==> config.mk <==
export PLATFORM = ihp-sg13g2
export DESIGN_NAME = circle_engine_flat
export DESIGN_NICKNAME = d
export VERILOG_FILES = /design/src/rtl/circle_engine_if.sv /design/src/rtl/circle_engine.sv /design/src/flat_wrapper.sv
export SDC_FILE = /design/constraint.sdc
export NUM_CORES = 1
export LEC_CHECK = 0
export ABC_AREA = 1
export BUFFER_PORTS_ARGS = -buffer_cell sg13g2_buf_2
export CAP_MARGIN = 25
export CORE_MARGIN = 24
export CORE_UTILIZATION = 55
export DETAILED_ROUTE_END_ITERATION = 7
export PLACE_DENSITY = 0.85
export SLEW_MARGIN = 20
export SYNTH_ARGS = -nofsm -noshare
export SYNTH_HDL_FRONTEND = slang
export SYNTH_SLANG_ARGS = --single-unit
==> constraint.sdc <==
create_clock -name clk -period 2.65 [get_ports clk]
set_clock_uncertainty 0.2 [all_clocks]
set_input_delay 0.53 -clock clk [delete_from_list [all_inputs] [get_ports clk]]
set_output_delay 0.53 -clock clk [all_outputs]
set_load 0.005 [all_outputs]
==> src/rtl/circle_engine_if.sv <==
// Draw-request and pixel-stream bundle between the sequencer, the circle engine and the VGA adapter.
// master = sequencer side; slave = circle engine side.
interface circle_engine_if #(
  parameter int X_W      = 8,
  parameter int Y_W      = 7,
  parameter int R_W      = 8,
  parameter int COLOUR_W = 3
);
  logic                start;
  logic [X_W-1:0]      centre_x;
  logic [Y_W-1:0]      centre_y;
  logic [R_W-1:0]      radius;
  logic [COLOUR_W-1:0] colour;
  logic                fill;
  logic                busy;
  logic                done;
  logic [X_W-1:0]      vga_x;
  logic [Y_W-1:0]      vga_y;
  logic [COLOUR_W-1:0] vga_colour;
  logic                vga_plot;

  modport master (
    output start, centre_x, centre_y, radius, colour, fill,
    input  busy, done, vga_x, vga_y, vga_colour, vga_plot
  );

  modport slave (
    input  start, centre_x, centre_y, radius, colour, fill,
    output busy, done, vga_x, vga_y, vga_colour, vga_plot
  );
endinterface

==> src/rtl/circle_engine.sv <==
// Midpoint circle / filled-disc drawer streaming one clipped pixel per cycle to the VGA adapter.
// Optional CIRCLE_CLIP_COUNT_EN adds a saturating count of clipped pixel cycles (clip_count).
module circle_engine #(
  parameter int SCREEN_W = 160,
  parameter int SCREEN_H = 120,
  parameter int X_W      = 8,
  parameter int Y_W      = 7,
  parameter int R_W      = 8,
  parameter int COLOUR_W = 3
) (
  input logic             clk,
  input logic             rst,
  circle_engine_if.slave  bus
`ifdef CIRCLE_CLIP_COUNT_EN
  ,
  output logic [15:0]     clip_count
`endif
);
  localparam int OW = R_W + 2;
  localparam int CR = R_W + 3;
  localparam int CW = X_W + Y_W + R_W + 4;
  localparam logic signed [X_W+1:0] X_LIM = (X_W+2)'(SCREEN_W);
  localparam logic signed [Y_W+1:0] Y_LIM = (Y_W+2)'(SCREEN_H);

  typedef enum logic [2:0] {IDLE, INIT, PLOT, STEP, DONE} state_t;
  state_t state;

  logic [X_W-1:0]        cx_reg;
  logic [Y_W-1:0]        cy_reg;
  logic [R_W-1:0]        rad_reg;
  logic [COLOUR_W-1:0]   col_reg;
  logic                  fill_reg;
  logic signed [OW-1:0]  ox_reg, oy_reg;
  logic signed [CR-1:0]  crit_reg;
  logic [2:0]            idx_reg;
  logic [OW-1:0]         k_reg;

  // Walk order inside one (ox, oy) iteration: octant index, or span index plus x offset.
  logic signed [OW-1:0]  half;
  logic [OW-1:0]         span_end;
  logic                  span_last, last;
  logic [2:0]            idx_next;
  logic [OW-1:0]         k_next;

  always_comb begin
    half      = idx_reg[1] ? oy_reg : ox_reg;
    span_end  = half << 1;
    span_last = (k_reg == span_end);
    if (fill_reg) begin
      last     = span_last && (idx_reg == 3'd3);
      idx_next = span_last ? idx_reg + 3'd1 : idx_reg;
      k_next   = span_last ? '0 : k_reg + OW'(1);
    end else begin
      last     = (idx_reg == 3'd7);
      idx_next = idx_reg + 3'd1;
      k_next   = '0;
    end
  end

  logic signed [OW-1:0]  oy_step, ox_step;
  logic signed [CR-1:0]  crit_step;

  always_comb begin
    oy_step = oy_reg + OW'(1);
    if (crit_reg[CR-1] || crit_reg == '0) begin
      ox_step   = ox_reg;
      crit_step = crit_reg + (CR'(oy_step) <<< 1) + CR'(1);
    end else begin
      ox_step   = ox_reg - OW'(1);
      crit_step = crit_reg + ((CR'(oy_step) - CR'(ox_step)) <<< 1) + CR'(1);
    end
  end

  // One pixel generator shared by INIT (first pixel), PLOT (next pixel) and STEP (next iteration).
  logic signed [OW-1:0]  a_ox, a_oy;
  logic [2:0]            a_idx;
  logic [OW-1:0]         a_k;

  always_comb begin
    a_ox  = ox_reg;
    a_oy  = oy_reg;
    a_idx = idx_next;
    a_k   = k_next;
    if (state == INIT) begin
      a_ox  = OW'(rad_reg);
      a_oy  = '0;
      a_idx = '0;
      a_k   = '0;
    end else if (state == STEP) begin
      a_ox  = ox_step;
      a_oy  = oy_step;
      a_idx = '0;
      a_k   = '0;
    end
  end

  logic signed [CW-1:0]   ox_w, oy_w, k_w, dx, dy;
  logic signed [X_W+1:0]  x_c;
  logic signed [Y_W+1:0]  y_c;
  logic                   clip;

  always_comb begin
    ox_w = CW'(a_ox);
    oy_w = CW'(a_oy);
    k_w  = CW'(a_k);
    dx   = '0;
    dy   = '0;
    if (fill_reg) begin
      case (a_idx[1:0])
        2'd0:    begin dx = k_w - ox_w; dy =  oy_w; end
        2'd1:    begin dx = k_w - ox_w; dy = -oy_w; end
        2'd2:    begin dx = k_w - oy_w; dy =  ox_w; end
        default: begin dx = k_w - oy_w; dy = -ox_w; end
      endcase
    end else begin
      case (a_idx)
        3'd0:    begin dx =  ox_w; dy =  oy_w; end
        3'd1:    begin dx =  oy_w; dy =  ox_w; end
        3'd2:    begin dx = -oy_w; dy =  ox_w; end
        3'd3:    begin dx = -ox_w; dy =  oy_w; end
        3'd4:    begin dx = -ox_w; dy = -oy_w; end
        3'd5:    begin dx = -oy_w; dy = -ox_w; end
        3'd6:    begin dx =  oy_w; dy = -ox_w; end
        default: begin dx =  ox_w; dy = -oy_w; end
      endcase
    end
    x_c  = (X_W+2)'(CW'(cx_reg) + dx);
    y_c  = (Y_W+2)'(CW'(cy_reg) + dy);
    clip = x_c[X_W+1] || (x_c >= X_LIM) || y_c[Y_W+1] || (y_c >= Y_LIM);
  end

  always_ff @(posedge clk or posedge rst) begin
    if (rst) begin
      state          <= IDLE;
      bus.busy       <= 1'b0;
      bus.done       <= 1'b0;
      bus.vga_plot   <= 1'b0;
      bus.vga_x      <= '0;
      bus.vga_y      <= '0;
      bus.vga_colour <= '0;
      cx_reg         <= '0;
      cy_reg         <= '0;
      rad_reg        <= '0;
      col_reg        <= '0;
      fill_reg       <= 1'b0;
      ox_reg         <= '0;
      oy_reg         <= '0;
      crit_reg       <= '0;
      idx_reg        <= '0;
      k_reg          <= '0;
    end else begin
      case (state)
        IDLE: begin
          if (bus.start) begin
            cx_reg   <= bus.centre_x;
            cy_reg   <= bus.centre_y;
            rad_reg  <= bus.radius;
            col_reg  <= bus.colour;
            fill_reg <= bus.fill;
            bus.busy <= 1'b1;
            state    <= INIT;
          end
        end
        INIT: begin
          ox_reg         <= OW'(rad_reg);
          oy_reg         <= '0;
          crit_reg       <= CR'(1) - CR'(rad_reg);
          idx_reg        <= '0;
          k_reg          <= '0;
          bus.vga_x      <= x_c[X_W-1:0];
          bus.vga_y      <= y_c[Y_W-1:0];
          bus.vga_colour <= col_reg;
          bus.vga_plot   <= !clip;
          state          <= PLOT;
        end
        PLOT: begin
          if (last) begin
            bus.vga_plot <= 1'b0;
            state        <= STEP;
          end else begin
            idx_reg        <= idx_next;
            k_reg          <= k_next;
            bus.vga_x      <= x_c[X_W-1:0];
            bus.vga_y      <= y_c[Y_W-1:0];
            bus.vga_colour <= col_reg;
            bus.vga_plot   <= !clip;
          end
        end
        STEP: begin
          ox_reg   <= ox_step;
          oy_reg   <= oy_step;
          crit_reg <= crit_step;
          idx_reg  <= '0;
          k_reg    <= '0;
          if (oy_step <= ox_step) begin
            bus.vga_x      <= x_c[X_W-1:0];
            bus.vga_y      <= y_c[Y_W-1:0];
            bus.vga_colour <= col_reg;
            bus.vga_plot   <= !clip;
            state          <= PLOT;
          end else begin
            bus.busy <= 1'b0;
            bus.done <= 1'b1;
            state    <= DONE;
          end
        end
        DONE: begin
          if (!bus.start) begin
            bus.done <= 1'b0;
            state    <= IDLE;
          end
        end
        default: state <= IDLE;
      endcase
    end
  end

`ifdef CIRCLE_CLIP_COUNT_EN
  // During PLOT a low strobe means the current pixel is off-screen.
  always_ff @(posedge clk or posedge rst) begin
    if (rst) begin
      clip_count <= '0;
    end else if (state == INIT) begin
      clip_count <= '0;
    end else if (state == PLOT && !bus.vga_plot && clip_count != 16'hFFFF) begin
      clip_count <= clip_count + 16'd1;
    end
  end
`endif

endmodule
==> src/flat_wrapper.sv <==
// flat-port wrapper written by rule: the top's interface ports become plain ports
module circle_engine_flat 
#(
  parameter int SCREEN_W = 160,
  parameter int SCREEN_H = 120,
  parameter int X_W      = 8,
  parameter int Y_W      = 7,
  parameter int R_W      = 8,
  parameter int COLOUR_W = 3
)
  (clk, rst, bus_start, bus_centre_x, bus_centre_y, bus_radius, bus_colour, bus_fill, bus_busy, bus_done, bus_vga_x, bus_vga_y, bus_vga_colour, bus_vga_plot);
  circle_engine_if #(.X_W(X_W), .Y_W(Y_W), .R_W(R_W), .COLOUR_W(COLOUR_W)) bus_i ();
  input logic clk;
  input logic rst;
  input wire logic [$bits(bus_i.start)-1:0] bus_start;
  input wire logic [$bits(bus_i.centre_x)-1:0] bus_centre_x;
  input wire logic [$bits(bus_i.centre_y)-1:0] bus_centre_y;
  input wire logic [$bits(bus_i.radius)-1:0] bus_radius;
  input wire logic [$bits(bus_i.colour)-1:0] bus_colour;
  input wire logic [$bits(bus_i.fill)-1:0] bus_fill;
  output wire logic [$bits(bus_i.busy)-1:0] bus_busy;
  output wire logic [$bits(bus_i.done)-1:0] bus_done;
  output wire logic [$bits(bus_i.vga_x)-1:0] bus_vga_x;
  output wire logic [$bits(bus_i.vga_y)-1:0] bus_vga_y;
  output wire logic [$bits(bus_i.vga_colour)-1:0] bus_vga_colour;
  output wire logic [$bits(bus_i.vga_plot)-1:0] bus_vga_plot;
  assign bus_i.start = bus_start;
  assign bus_i.centre_x = bus_centre_x;
  assign bus_i.centre_y = bus_centre_y;
  assign bus_i.radius = bus_radius;
  assign bus_i.colour = bus_colour;
  assign bus_i.fill = bus_fill;
  assign bus_busy = bus_i.busy;
  assign bus_done = bus_i.done;
  assign bus_vga_x = bus_i.vga_x;
  assign bus_vga_y = bus_i.vga_y;
  assign bus_vga_colour = bus_i.vga_colour;
  assign bus_vga_plot = bus_i.vga_plot;
  circle_engine #(.SCREEN_W(SCREEN_W), .SCREEN_H(SCREEN_H), .X_W(X_W), .Y_W(Y_W), .R_W(R_W), .COLOUR_W(COLOUR_W)) u_core (.clk(clk), .rst(rst), .bus(bus_i));
endmodule
==> results.json, run 1 <==
{
  "grt_usage_pct": 11.2,
  "grt_overflow_total": 0,
  "synth_cell_types": 35,
  "grt_pass1_vias": 9294,
  "rows": 42,
  "nFillCells": 1129,
  "max_cap_violations": 0,
  "r2r_end": "u_core.bus.vga_plot",
  "critPathLaunchType": "flop",
  "finalHoldViolCount": 0,
  "die_area_mm2": 0.0444,
  "synth_top_area_cell": "dfrbpq_1",
  "hpwl_um": 28300,
  "grt_pass1_wl_um": 58800,
  "r2r_setup_slack_ns": -0.78,
  "synthToLayoutAreaGrowth_pct": 33.2,
  "numClockSinks": 95,
  "worstMarginPinSlew_ns": 0.318,
  "worstSkewPairLatency_ns": 0.30,
  "min_period_ns": 3.43,
  "worstPathArrival_ns": 3.41,
  "hold-path-cell-count": 2,
  "io_pins": 51,
  "root_buffer": "buf_8",
  "cp.required_ns": 2.63,
  "yosysWarningCount": 1,
  "setup_slack_ns": -0.781,
  "crit_fanout": 8,
  "drt_wl_total_um": 38600,
  "gp_congestion": 0.508,
  "detail_route.iter0.violations": 800,
  "crit_type": "flop to flop",
  "cts_tree": "built",
  "synth_area_leaders": "dfrbpq_1 (32%), nand2_1 (12%), nor2_1 (6.9%)",
  "vias": 10100,
  "nets": 1714,
  "ys_seq_area_share_pct": 32.0,
  "fin_crit_sh_pct": 129,
  "synth_common_cells": "nand2_1 (233), inv_1 (140), nor2_1 (138), a21oi_1 (97), dfrbpq_1 (95)",
  "wire_per_inst_um": 22.9,
  "stdcell_count": 1683,
  "grt_max_degree": 17,
  "hold_buffers": 0,
  "well_tap_count": 0,
  "crit_path_start": "u_core.idx_reg[1]",
  "violations": "max-fanout violations, negative setup slack",
  "antenna_found_initial": 0,
  "io_buffer_count": 50,
  "place_inst": 1572,
  "chipHeight_um": 211,
  "path_common_cell": "nand2_2",
  "r2r-start": "u_core.idx_reg[1]",
  "largest_reg_flops": 11,
  "hold_end": "u_core.bus.done",
  "yosysMostFrequentCell": "nand2_1",
  "worstRegToRegCells": 40,
  "synth_ff_type": "dfrbpq_1",
  "cpMaxStageDelayCell": "dfrbpq_2",
  "cts_buffers": 17,
  "h-tree-depth": 4,
  "ys_ff_latch": 95,
  "setup_violations": 17,
  "num_antenna_cells": 0,
  "synth_nets": 1223,
  "synth_top_area_share_pct": 32.0,
  "end_kind": "flop",
  "critPathMaxStageDelay_ns": 0.20,
  "core_area_mm2": 0.0258,
  "first_pass_iters": 5,
  "route.detailed.drc": 0,
  "clkTransAtPathRegs_ns": 0.03,
  "syn_area_mm2": 0.0146,
  "detail-route-antenna-nets": 0,
  "hp-start": "u_core.bus.done",
  "cts_max_path_buffers": 2,
  "drv_fanout": 1,
  "die_w_um": 211,
  "fmax_mhz": 291,
  "slew_headroom_pct": 87.3,
  "rsz0062_at_grt": "true",
  "avgSynthCellArea_um2": 12.2,
  "maxSlewViolCount": 0,
  "vias_per_cell": 6.02,
  "initial_utilization_pct": 56.5,
  "min_path_type": "flop to flop",
  "status": "finished, violations left",
  "drive_gt1_share_pct": 17.8,
  "postSynthCellCount": 1193
}
[how the worst max path moves through the flow]
stage,end,slack (ns),depth (start not counted)
2_1_floorplan,u_core.bus.vga_plot,-0.27,38
3_3_place_gp,u_core.bus.vga_plot,-0.35,32
3_5_place_dp,u_core.bus.vga_plot,-0.48,36
4_1_cts,u_core.bus.vga_plot,-0.42,36
5_1_grt,u_core.bus.vga_plot,-0.97,39
6_report,u_core.bus.vga_plot,-0.78,40
[layout by cell type (no fill, tap or decap), types with 5 or more instances in the layout]
cell / n
dfrbpq_2: 7
nor3_2: 5
a21oi_2: 17
o21ai_1: 55
nand2_2: 93
inv_1: 137
nor2b_1: 13
buf_8: 11
xor2_1: 29
buf_4: 10
mux2_1: 15
nand4_1: 8
a221oi_1: 12
a21o_1: 6
nand2_1: 188
and2_1: 5
dfrbpq_1: 88
buf_2: 103
buf_1: 390
a21oi_1: 83
nand2b_1: 34
nor2_2: 18
buf_16: 17
nor3_1: 9
nor2_1: 128
inv_2: 6
nand3_1: 63
xnor2_1: 66
a22oi_1: 47
[worst max-delay path, delay by kind of cell, from the launching register on]
kind                   cells  cell delay [ns]
AND/OR/NAND/NOR           29             1.85
buffers and inverters      7             0.60
XOR/XNOR                   2             0.27
flip-flops                 1             0.20
AO/OA/AOI/OAI              2             0.19
[cells by family (layout without fill, tap and decap cells)]
logic type             count (synthesis)  count (layout)  share of synthesized area [%]
buffers and inverters                186             676                           8.90
AND/OR/NAND/NOR                      582             582                           32.8
AO/OA/AOI/OAI                        220             220                           15.0
XOR/XNOR                              95              95                           9.48
flip-flops                            95              95                           32.0
multiplexers                          15              15                           1.87
[layer usage]
metal   global-route usage [%]  up-vias  wire [um]
Metal1                       -     4932          -
Metal3                    15.3      741      14400
Metal4                    1.65        4       5230
Metal2                    29.5     4453      19000
Metal5                       0        -         22
[per-stage QoR]
step / setup TNS, ns / worst slack, ns / util (%) / hold slack, ns / cell area (um^2)
floorplan: -0.604 / -0.265 / - / 0.0663 / 14600
global placement: -2.18 / -0.350 / 67.4 / 0.0770 / 17400
detailed placement: -4.74 / -0.483 / 67.4 / 0.0794 / 17400
CTS: -3.14 / -0.425 / 73.6 / 0.0915 / 19000
global route: -10.63 / -0.967 / 75.3 / 0.104 / 19400
finish: -6.86 / -0.781 / 75.3 / 0.0896 / 19400
[layout make-up]
cell class | count | area (um^2) | area share (%)
Multi-Input combinational cell | 912 | 8950 | 46.2
Sequential cell | 95 | 4670 | 24.1
Timing Repair Buffer | 514 | 4190 | 21.6
Inverter | 144 | 820 | 4.23
Clock buffer | 17 | 749 | 3.87
Clock inverter | 1 | 5.44 | 0.0281
[timing repair]
action	in CTS	in global routing
pin swaps	36	50
resized for setup	63	87
setup endpoints to repair	22	25
setup buffers	80	35
Power of run 1 is left out: the tool's default activity adds up to more than one toggle a clock period on the data nets, which glitch-free logic cannot reach.
==> run 2, diff against run 1 <==
--- a/config.mk
+++ b/config.mk
@@ -11,4 +11,6 @@
 export CORE_MARGIN = 24
 export CORE_UTILIZATION = 55
+export CTS_BUF_LIST = sg13g2_buf_8
+export CTS_CLUSTER_SIZE = 6
 export DETAILED_ROUTE_END_ITERATION = 7
 export PLACE_DENSITY = 0.85
==> constraint.sdc (replaced) <==
create_clock -name clk -period 2.65 [get_ports clk]
set_clock_uncertainty 0.2 [all_clocks]
set_input_delay 0.53 -clock clk [delete_from_list [all_inputs] [get_ports clk]]
set_output_delay 0.53 -clock clk [all_outputs]
set_load 0.1 [all_outputs]
==> results.json, run 2 (same netlist as run 1, synthesis figures left out) <==
{
  "status": "finished, violations left",
  "violations": "max-fanout violations, negative setup slack",
  "cts_buffers": 17,
  "numClockSinks": 95,
  "top_usage_layer": "Metal2",
  "slew_headroom_pct": 87.0,
  "end_kind": "flop",
  "setup_slack_ns": -0.707,
  "cts_max_path_buffers": 2,
  "largest_reg_flops": 11,
  "chipHeight_um": 211,
  "fmax_mhz": 298,
  "worstMarginPinSlew_ns": 0.326,
  "die_area_mm2": 0.0444,
  "vias_per_cell": 6.07,
  "min_path_type": "flop to flop",
  "cts_tree": "built",
  "gr-usage-metal2_pct": 30.1,
  "h-tree-depth": 4,
  "setup_violations": 17,
  "grt_max_degree": 17,
  "first_pass_iters": 5,
  "worstSkewPairLatency_ns": 0.24,
  "io_pins": 51,
  "maxSlewViolCount": 0,
  "cp.required_ns": 2.57,
  "die_w_um": 211,
  "critPathLaunchType": "flop",
  "wl_metal2_um": 18900,
  "vias": 10300,
  "grt_usage_pct": 11.5,
  "drt_wl_total_um": 39500,
  "detail-route-antenna-nets": 0,
  "num_antenna_cells": 0,
  "initial_utilization_pct": 56.5,
  "dp_slack_ns": -0.483,
  "hold_buffers": 0,
  "drv_fanout": 1,
  "route.detailed.drc": 0,
  "path_common_cell": "nand2_2",
  "crit_path_start": "u_core.idx_reg[1]",
  "hp-start": "u_core.bus.busy",
  "grt_overflow_total": 0,
  "wire_per_inst_um": 23.3,
  "r2r-start": "u_core.idx_reg[1]",
  "nFillCells": 1137,
  "layout_common_cells": "buf_1 (404), nand2_1 (185), inv_1 (134)",
  "synthToLayoutAreaGrowth_pct": 32.4,
  "antenna_found_initial": 0,
  "cpMaxStageDelayCell": "dfrbpq_2",
  "critPathMaxStageDelay_ns": 0.21,
  "grt_pass1_wl_um": 60600,
  "wl_metal3_um": 14600,
  "nets": 1726,
  "drive_gt1_share_pct": 18.5,
  "use_metal3_pct": 15.6,
  "gp_congestion": 0.508,
  "hpwl_um": 28300,
  "finalHoldViolCount": 0,
  "io_buffer_count": 50,
  "well_tap_count": 0,
  "rows": 42,
  "detail_route.iter0.violations": 972,
  "metal4_usage_pct": 2.38,
  "root_buffer": "buf_8",
  "layout.cells.most_common": "buf_1",
  "fin_crit_sh_pct": 127,
  "max_cap_violations": 0,
  "metal4WireLength_um": 5950,
  "grt_pass1_vias": 9503,
  "clkTransAtPathRegs_ns": 0.03,
  "crit_fanout": 8,
  "min_period_ns": 3.36,
  "core_area_mm2": 0.0258,
  "rsz0062_at_grt": "true",
  "crit_type": "flop to flop",
  "worstPathArrival_ns": 3.28
}
## run 2: cell types whose count changed in the layout (fill, tap and decap cells not counted), sizes merged
cell  previous run  this run
buf            531       543
## run 2: final timing paths
| path | depth (start not counted) | end | slack, ns |
|---|---|---|---|
| setup / recovery | 36 | u_core.bus.vga_plot | -0.71 |
| hold / removal | 2 | u_core.bus.busy | 0.09 |
| setup reg to reg | 36 | u_core.bus.vga_plot | -0.71 |
| hold reg to reg | 2 | u_core.bus.busy | 0.09 |
| max in group asynchronous | 5 | u_core.oy_reg[3] | 1.08 |
| min in group asynchronous | 2 | u_core.oy_reg[8] | 0.49 |
## run 2: repair_timing
action,in CTS,in global routing
setup buffers,124,41
gates cloned,0,0
pin swaps,47,56
setup endpoints to repair,22,29
resized for setup,73,99
## run 2: stage by stage
| stage | utilization [%] | area [um^2] | hold WS, ns | std cells | setup TNS, ns |
|---|---|---|---|---|---|
| 6_report | 74.8 | 19300 | 0.0865 | 1695 | -5.33 |
| 3_5_place_dp | 67.4 | 17400 | 0.0794 | 1572 | -4.74 |
| 2_1_floorplan | - | 14600 | 0.0663 | 1193 | -0.613 |
| 5_1_grt | 74.8 | 19300 | 0.0995 | 1695 | -9.60 |
| 4_1_cts | 73.4 | 18900 | 0.0884 | 1703 | -3.44 |
| 3_3_place_gp | 67.4 | 17400 | 0.0770 | 1572 | -2.18 |
## run 2: critical path: cells and delay by family (launching register included)
kind                      cells  cell delay [ns]
AOI/OAI and AO/OA             2             0.24
DFF                           1             0.21
buffers and inverters         5             0.48
and+or+nand+nor              28             2.00
xor gates and xnor gates      1             0.10
## run 2: cell type report
cell class                 count  area, um^2  share of cell area, %
clock buffer                  17         401                   2.08
clock inverter                 1        5.44                 0.0282
inverter                     144         829                   4.30
multi-input combinational    912        9020                   46.8
sequential                    95        4660                   24.2
timing repair buffer         526        4360                   22.6
## run 2: routing by layer
metal | vias to the layer above | share of wire, %
Metal1 | 4941 | -
Metal2 | 4528 | 48
Metal3 | 805 | 37
Metal4 | 10 | 15
Metal5 | - | 0.15
Power of run 2 is left out for the same reason.
